**src/rtl/atto_cfg_loader.sv**
```systemverilog
// atto_cfg_loader
// Streams configuration bytes from the pins into the fabric's serial config chain
// (LSB first), checks them against a trailing CRC-8, and can rotate the chain back
// out non-destructively as a byte stream followed by its CRC.
//
// Ports:
//   clk, rst_n      clock, asynchronous active-low reset
//   ena             enable; low freezes all state and masks the strobes
//   start, mode     begin an operation in IDLE (mode 0 = load, 1 = readback)
//   byte_in/valid   load data in, byte_ready accepts it
//   cfg_shift/data  chain shift enable and head bit; cfg_tail is the chain tail bit
//   byte_out/valid  readback bytes (one-cycle strobe, no backpressure)
//   busy, done      operation in progress, end-of-operation pulse
//   crc_err         sticky CRC mismatch, cleared by the next accepted start
module atto_cfg_loader #(
  parameter int unsigned CHAIN_LEN = 64,
  parameter logic [7:0]  CRC_POLY  = 8'h07
) (
  input  logic       clk,
  input  logic       rst_n,
  input  logic       ena,
  input  logic       start,
  input  logic       mode,
  input  logic [7:0] byte_in,
  input  logic       byte_valid,
  output logic       byte_ready,
  output logic       cfg_shift,
  output logic       cfg_data,
  input  logic       cfg_tail,
  output logic [7:0] byte_out,
  output logic       byte_out_valid,
  output logic       busy,
  output logic       done,
  output logic       crc_err
);

  localparam int unsigned NBytes   = (CHAIN_LEN + 7) / 8;
  localparam int unsigned LastBits = CHAIN_LEN - 8 * (NBytes - 1);
  localparam int unsigned ByteW    = $clog2(NBytes + 1);

  typedef enum logic [2:0] {
    StIdle,
    StLdWait,
    StLdShift,
    StCrcWait,
    StRbShift,
    StRbEmit,
    StFinish
  } state_e;

  // CRC-8, MSB first, no reflection, no final XOR
  function automatic logic [7:0] crc8_next(input logic [7:0] crc, input logic [7:0] data);
    logic [7:0] c;
    c = crc ^ data;
    for (int i = 0; i < 8; i++) begin
      c = c[7] ? ({c[6:0], 1'b0} ^ CRC_POLY) : {c[6:0], 1'b0};
    end
    return c;
  endfunction

  state_e           state_q;
  logic [2:0]       bit_cnt_q;
  logic [ByteW-1:0] byte_cnt_q;
  logic [7:0]       data_q;
  logic [7:0]       crc_q;
  logic             crc_phase_q;
  logic             rb_loop_q;
  logic             byte_ready_q;
  logic             cfg_shift_q;
  logic             cfg_data_q;
  logic [7:0]       byte_out_q;
  logic             byte_out_valid_q;
  logic             busy_q;
  logic             done_q;
  logic             crc_err_q;

  logic       last_byte;
  logic [2:0] last_bit_idx;
  logic       last_bit;
  logic [7:0] rb_byte;

  assign last_byte    = (byte_cnt_q == ByteW'(NBytes - 1));
  // The final byte only carries the leftover chain bits
  assign last_bit_idx = last_byte ? 3'(LastBits - 1) : 3'd7;
  assign last_bit     = (bit_cnt_q == last_bit_idx);
  // Readback byte including the bit currently presented at the tail
  assign rb_byte      = data_q | ({7'd0, cfg_tail} << bit_cnt_q);

  always_ff @(posedge clk or negedge rst_n) begin
    if (!rst_n) begin
      state_q          <= StIdle;
      bit_cnt_q        <= '0;
      byte_cnt_q       <= '0;
      data_q           <= '0;
      crc_q            <= '0;
      crc_phase_q      <= 1'b0;
      rb_loop_q        <= 1'b0;
      byte_ready_q     <= 1'b0;
      cfg_shift_q      <= 1'b0;
      cfg_data_q       <= 1'b0;
      byte_out_q       <= '0;
      byte_out_valid_q <= 1'b0;
      busy_q           <= 1'b0;
      done_q           <= 1'b0;
      crc_err_q        <= 1'b0;
    end else if (ena) begin
      done_q           <= 1'b0;
      byte_out_valid_q <= 1'b0;
      case (state_q)
        StIdle: begin
          if (start) begin
            crc_q       <= '0;
            crc_err_q   <= 1'b0;
            bit_cnt_q   <= '0;
            byte_cnt_q  <= '0;
            data_q      <= '0;
            crc_phase_q <= 1'b0;
            busy_q      <= 1'b1;
            if (mode) begin
              state_q     <= StRbShift;
              cfg_shift_q <= 1'b1;
              rb_loop_q   <= 1'b1;
            end else begin
              state_q      <= StLdWait;
              byte_ready_q <= 1'b1;
            end
          end
        end
        StLdWait: begin
          if (byte_valid) begin
            data_q       <= byte_in;
            crc_q        <= crc8_next(crc_q, byte_in);
            byte_ready_q <= 1'b0;
            cfg_shift_q  <= 1'b1;
            cfg_data_q   <= byte_in[0];
            bit_cnt_q    <= '0;
            state_q      <= StLdShift;
          end
        end
        StLdShift: begin
          if (last_bit) begin
            cfg_shift_q  <= 1'b0;
            cfg_data_q   <= 1'b0;
            bit_cnt_q    <= '0;
            byte_ready_q <= 1'b1;
            if (last_byte) begin
              state_q <= StCrcWait;
            end else begin
              byte_cnt_q <= byte_cnt_q + ByteW'(1);
              state_q    <= StLdWait;
            end
          end else begin
            bit_cnt_q  <= bit_cnt_q + 3'd1;
            cfg_data_q <= data_q[bit_cnt_q + 3'd1];
          end
        end
        StCrcWait: begin
          if (byte_valid) begin
            byte_ready_q <= 1'b0;
            if (byte_in != crc_q) crc_err_q <= 1'b1;
            done_q  <= 1'b1;
            state_q <= StFinish;
          end
        end
        StRbShift: begin
          if (last_bit) begin
            cfg_shift_q      <= 1'b0;
            byte_out_q       <= rb_byte;
            byte_out_valid_q <= 1'b1;
            crc_q            <= crc8_next(crc_q, rb_byte);
            data_q           <= '0;
            bit_cnt_q        <= '0;
            state_q          <= StRbEmit;
          end else begin
            data_q    <= rb_byte;
            bit_cnt_q <= bit_cnt_q + 3'd1;
          end
        end
        StRbEmit: begin
          if (crc_phase_q) begin
            rb_loop_q <= 1'b0;
            done_q    <= 1'b1;
            state_q   <= StFinish;
          end else if (last_byte) begin
            // Trailing CRC byte; crc_q already covers the last data byte
            byte_out_q       <= crc_q;
            byte_out_valid_q <= 1'b1;
            crc_phase_q      <= 1'b1;
          end else begin
            byte_cnt_q  <= byte_cnt_q + ByteW'(1);
            cfg_shift_q <= 1'b1;
            state_q     <= StRbShift;
          end
        end
        StFinish: begin
          busy_q  <= 1'b0;
          state_q <= StIdle;
        end
        default: state_q <= StIdle;
      endcase
    end
  end

  // Strobes are masked while disabled so a frozen state never repeats a shift or pulse
  assign byte_ready     = byte_ready_q & ena;
  assign cfg_shift      = cfg_shift_q & ena;
  // Readback rotates the chain: tail bit feeds straight back into the head
  assign cfg_data       = rb_loop_q ? cfg_tail : cfg_data_q;
  assign byte_out       = byte_out_q;
  assign byte_out_valid = byte_out_valid_q & ena;
  assign busy           = busy_q;
  assign done           = done_q & ena;
  assign crc_err        = crc_err_q;

endmodule

```
**config.mk**
```make
export PLATFORM = ihp-sg13g2
export DESIGN_NAME = atto_cfg_loader
export DESIGN_NICKNAME = d
export VERILOG_FILES = /design/src/rtl/atto_cfg_loader.sv
export SDC_FILE = /design/constraint.sdc
export NUM_CORES = 1
export LEC_CHECK = 0
export BUFFER_PORTS_ARGS = -buffer_cell sg13g2_buf_2
export CAP_MARGIN = 20
export CORE_MARGIN = 30
export CORE_UTILIZATION = 49
export DETAILED_ROUTE_END_ITERATION = 7
export GPL_ROUTABILITY_DRIVEN = 0
export PLACE_DENSITY = 0.7
export SYNTH_ARGS = -nofsm -noshare
export SYNTH_HDL_FRONTEND = slang
export SYNTH_SLANG_ARGS = --single-unit
export TNS_END_PERCENT = 10
```
**constraint.sdc**
```tcl
create_clock -name clk -period 1.6 [get_ports clk]
set_clock_uncertainty 0.1 [all_clocks]
set_input_delay 0.4 -clock clk [delete_from_list [all_inputs] [get_ports clk]]
set_output_delay 0.4 -clock clk [all_outputs]
set_load 0.05 [all_outputs]
```
==> flow_summary_export.csv <==
group,metric,value,unit
global_route,grt-ovfl-total,0,
sta,fin_crit,1520,ps
layout,final_cells,437,
power,p_leak,312,nW
sta,timing.fmax,0.660,GHz
clock_network,clk_pin_slew,40,ps
worst_setup_path,rr_startpoint,"bit_cnt_q[0]$_DFFE_PN0P_",
layout,nets,449,
synthesis,yosys.area_share.xor_xnor,0.119,
worst_setup_path,r2r_cells,9,
power,power.total,4.78,mW
synthesis,syn_nets,375,
worst_setup_path,ff2ff_setup_slack,80,ps
synthesis,netlist_area,0.00537,mm²
floorplanning,row_count,27,
worst_setup_path,start_kind,"flip-flop",
worst_setup_path,critPathRequiredTime,1600,ps
global_route,grt_max_degree,9,
drt,drtIter0Drc,169,
synthesis,synth_compound_area_frac,0.199,
floorplanning,ios,30,
worst_setup_path,crit_end,"crc_q[3]$_DFFE_PN0P_",
worst_setup_path,critPathMaxStageDelay,240,ps
layout,diodes,0,
worst_setup_path,path_cells,"buf_1 -> and2_2 -> a21oi_2 -> xnor2_1 -> xnor2_1 -> buf_1 -> xnor2_1 -> a22oi_1 -> o21ai_1",
drt,wl_metal4,359,µm
synthesis,synth-simple-area-share,0.203,
floorplanning,die_w,165,µm
drt,vias_per_cell,6.35,
layout,multi_input_area,0.00300,mm²
synthesis,synth_area_leaders,"dfrbpq_1 39%, xnor2_1 8.9%, o21ai_1 8.1%",
floorplanning,coreArea,0.0106,mm²
worst_hold_path,hp-class,"flip-flop to flip-flop",
drt,route.metal3.wl,5.02,mm
drt,routedWlPerCell,25.5,µm
layout,ff_latch_area,0.00211,mm²
floorplanning,dieArea,0.0271,mm²
drt,metal2_length,5.73,mm
sta,final_max_slew_viol_count,0,
synthesis,synth_seq_cells,43,
placement,port_buffers,29,
layout,drive_above_1_share,0.146,
worst_hold_path,min-delay-start,"byte_cnt_q[3]$_DFFE_PN0P_",
outcome,status,"finished, final reports clean",
drt,drc,0,
worst_hold_path,whs_path_depth,1,
sta,tightest_slew,264,ps
sta,hold_violations,0,
global_route,grt_pass1_wl,17.7,mm
flow_run,maxCapViolCount,0,
floorplanning,tap_cells,0,
synthesis,syn_area_per_cell,14.9,µm²
clock_network,clockRootBuffer,"buf_4",
synthesis,yosys.area.top_type_share,0.392,
synthesis,synth_comb_area_leader,"simple AND/OR/NAND/NOR gates",
worst_setup_path,crit_type,"flip-flop to flip-flop",
sta,setup_violations,0,
synthesis,synthCells,360,
drt,via_count,2773,
drt,top_layer,"Metal5",
placement,dpl.hpwl,8.83,mm
worst_setup_path,crit_slowest_cell,"dfrbpq_1",
synthesis,ys_seq_area_frac,0.392,
global_route,grt_antenna_before_repair,0,
synthesis,synthDistinctLibCells,35,
drt,drtPass1Iterations,4,
clock_network,cts_tree,"done",
synthesis,yosysWarningCount,1,
synthesis,post-synth-top-area-cell,"dfrbpq_1",
clock_network,clock_latency,230,ps
placement,dp.cells,422,
drt,antenna_left,0,
sta,max_slew_margin,0.895,
sta,fin_crit_sh,0.947,
power,vdd_ir_drop_max,7830,µV
drt,wl,11.1,mm
global_route,grt_pass1_vias,2856,
clock_network,h-tree-depth,3,
clock_network,cts_buffer_depth,2,
power,p_per_area,796,mW/mm²
worst_setup_path,crit_fanout,7,
clock_network,cts_buffers,9,
sta,drv_fanout,0,
layout,area_growth,11.8,%
worst_setup_path,cp.arrival,1520,ps
clock_network,cts.sinks,43,
floorplanning,fp.dieH,165,µm
synthesis,synth_mux_area_frac,0.0372,
floorplanning,initial_core_util,0.505,
global_route,grtUsageTotal,0.0576,
worst_setup_path,startpoint,"bit_cnt_q[0]$_DFFE_PN0P_",
worst_setup_path,worstReg2RegEnd,"crc_q[3]$_DFFE_PN0P_",
worst_setup_path,crit_top_cell,"xnor2_1",
layout,n_fill_cell,627,
worst_setup_path,critPathCaptureType,"flip-flop",
-- through the flow --
stage / util / hold slack (ps) / setup TNS (ps) / instance area [µm²] / worst slack (ps)
6_report: 0.565 / 178 / 0 / 6000 / 84.4
5_1_grt: 0.565 / 196 / -1.70 / 6000 / -1.70
4_1_cts: 0.564 / 182 / 0 / 5990 / 96.5
3_5_place_dp: 0.549 / 169 / -47.3 / 5840 / -46.5
3_3_place_gp: 0.549 / 165 / 0 / 5840 / 39.7
2_1_floorplan: - / 155 / 0 / 5370 / 111
-- cells in the mapped netlist, drive strengths merged --
cell	instances
nand2	28
xnor2	33
or2	4
and2	8
nand3	5
o21ai	48
a21oi	36
nor2	32
dfrbpq	43
nor3	9
xor2	11
mux2	11
nand4	3
inv	18
nor4	1
a221oi	3
nand2b	12
nand3b	3
or3	3
and3	3
a22oi	17
nor2b	10
a21o	4
buf	15
-- flip-flops by register name (all words and copies together), names as in the netlist --
register	flops
byte_out	8
crc_q	8
data_q	8
byte_cnt_q	4
bit_cnt_q	3
state_q	3
busy	1
byte_out_valid_q	1
byte_ready_q	1
cfg_data_q	1
cfg_shift_q	1
crc_err	1
crc_phase_q	1
done_q	1
rb_loop_q	1
-- layout by cell type (no fill, tap or decap), drive strengths merged, types with 4 or more instances in the layout --
cell and count:
buf 87, o21ai 48, dfrbpq 43, a21oi 36, xnor2 33, nor2 32
nand2 28, inv 23, a22oi 17, nand2b 12, mux2 11, xor2 11
nor2b 10, nor3 9, and2 8, nand3 5, or2 4, a21o 4
-- final cells by class --
type	instances	share of cell area
Clock inverter	5	0.00453
Inverter	18	0.0169
Timing Repair Buffer	78	0.107
Sequential cell	43	0.351
Multi-Input combinational cell	284	0.499
Clock buffer	9	0.0218
-- report_power, final --
| part | switching (mW) | internal, mW | total, mW |
|---|---|---|---|
| clock | 0.248 | 0.216 | 0.464 |
| combinational | 1.32 | 0.957 | 2.28 |
| sequential | 0.199 | 1.84 | 2.04 |
| total | 1.77 | 3.01 | 4.78 |
-- timing repair --
item                                    CTS  global route
gates resized for setup                   0             2
setup buffers                             0             1
endpoints found under the setup margin    0             5
hold endpoints to repair                  0             0
hold buffers                              0             0
-- per-layer routing --
layer	track usage	up-vias
Metal3	0.0934	71
Metal4	0	6
Metal2	0.142	1265
Metal5	0	-
Metal1	-	1431
-- worst min-delay path by stage --
stage | endpoint | slack (ps)
floorplan | byte_cnt_q[3]$_DFFE_PN0P_ | 160
global placement | byte_cnt_q[3]$_DFFE_PN0P_ | 160
detailed placement | byte_cnt_q[3]$_DFFE_PN0P_ | 170
CTS | byte_cnt_q[3]$_DFFE_PN0P_ | 180
global route | byte_cnt_q[3]$_DFFE_PN0P_ | 200
finish | byte_cnt_q[3]$_DFFE_PN0P_ | 180
-- kinds of logic after synthesis --
family / count (synthesis)
mux: 11
flops: 43
simple gates: 121
compound gates: 108
buf+inv: 33
xor+xnor: 44
-- critical path, delay by kind of cell (launching register included) --
| family | cells | cell delay, ps |
|---|---|---|
| buffers and inverters | 2 | 270 |
| AO/OA/AOI/OAI | 3 | 240 |
| AND/OR/NAND/NOR | 1 | 160 |
| XOR/XNOR | 3 | 370 |
| flip-flops | 1 | 240 |
Power figures use the tool's default switching activity.
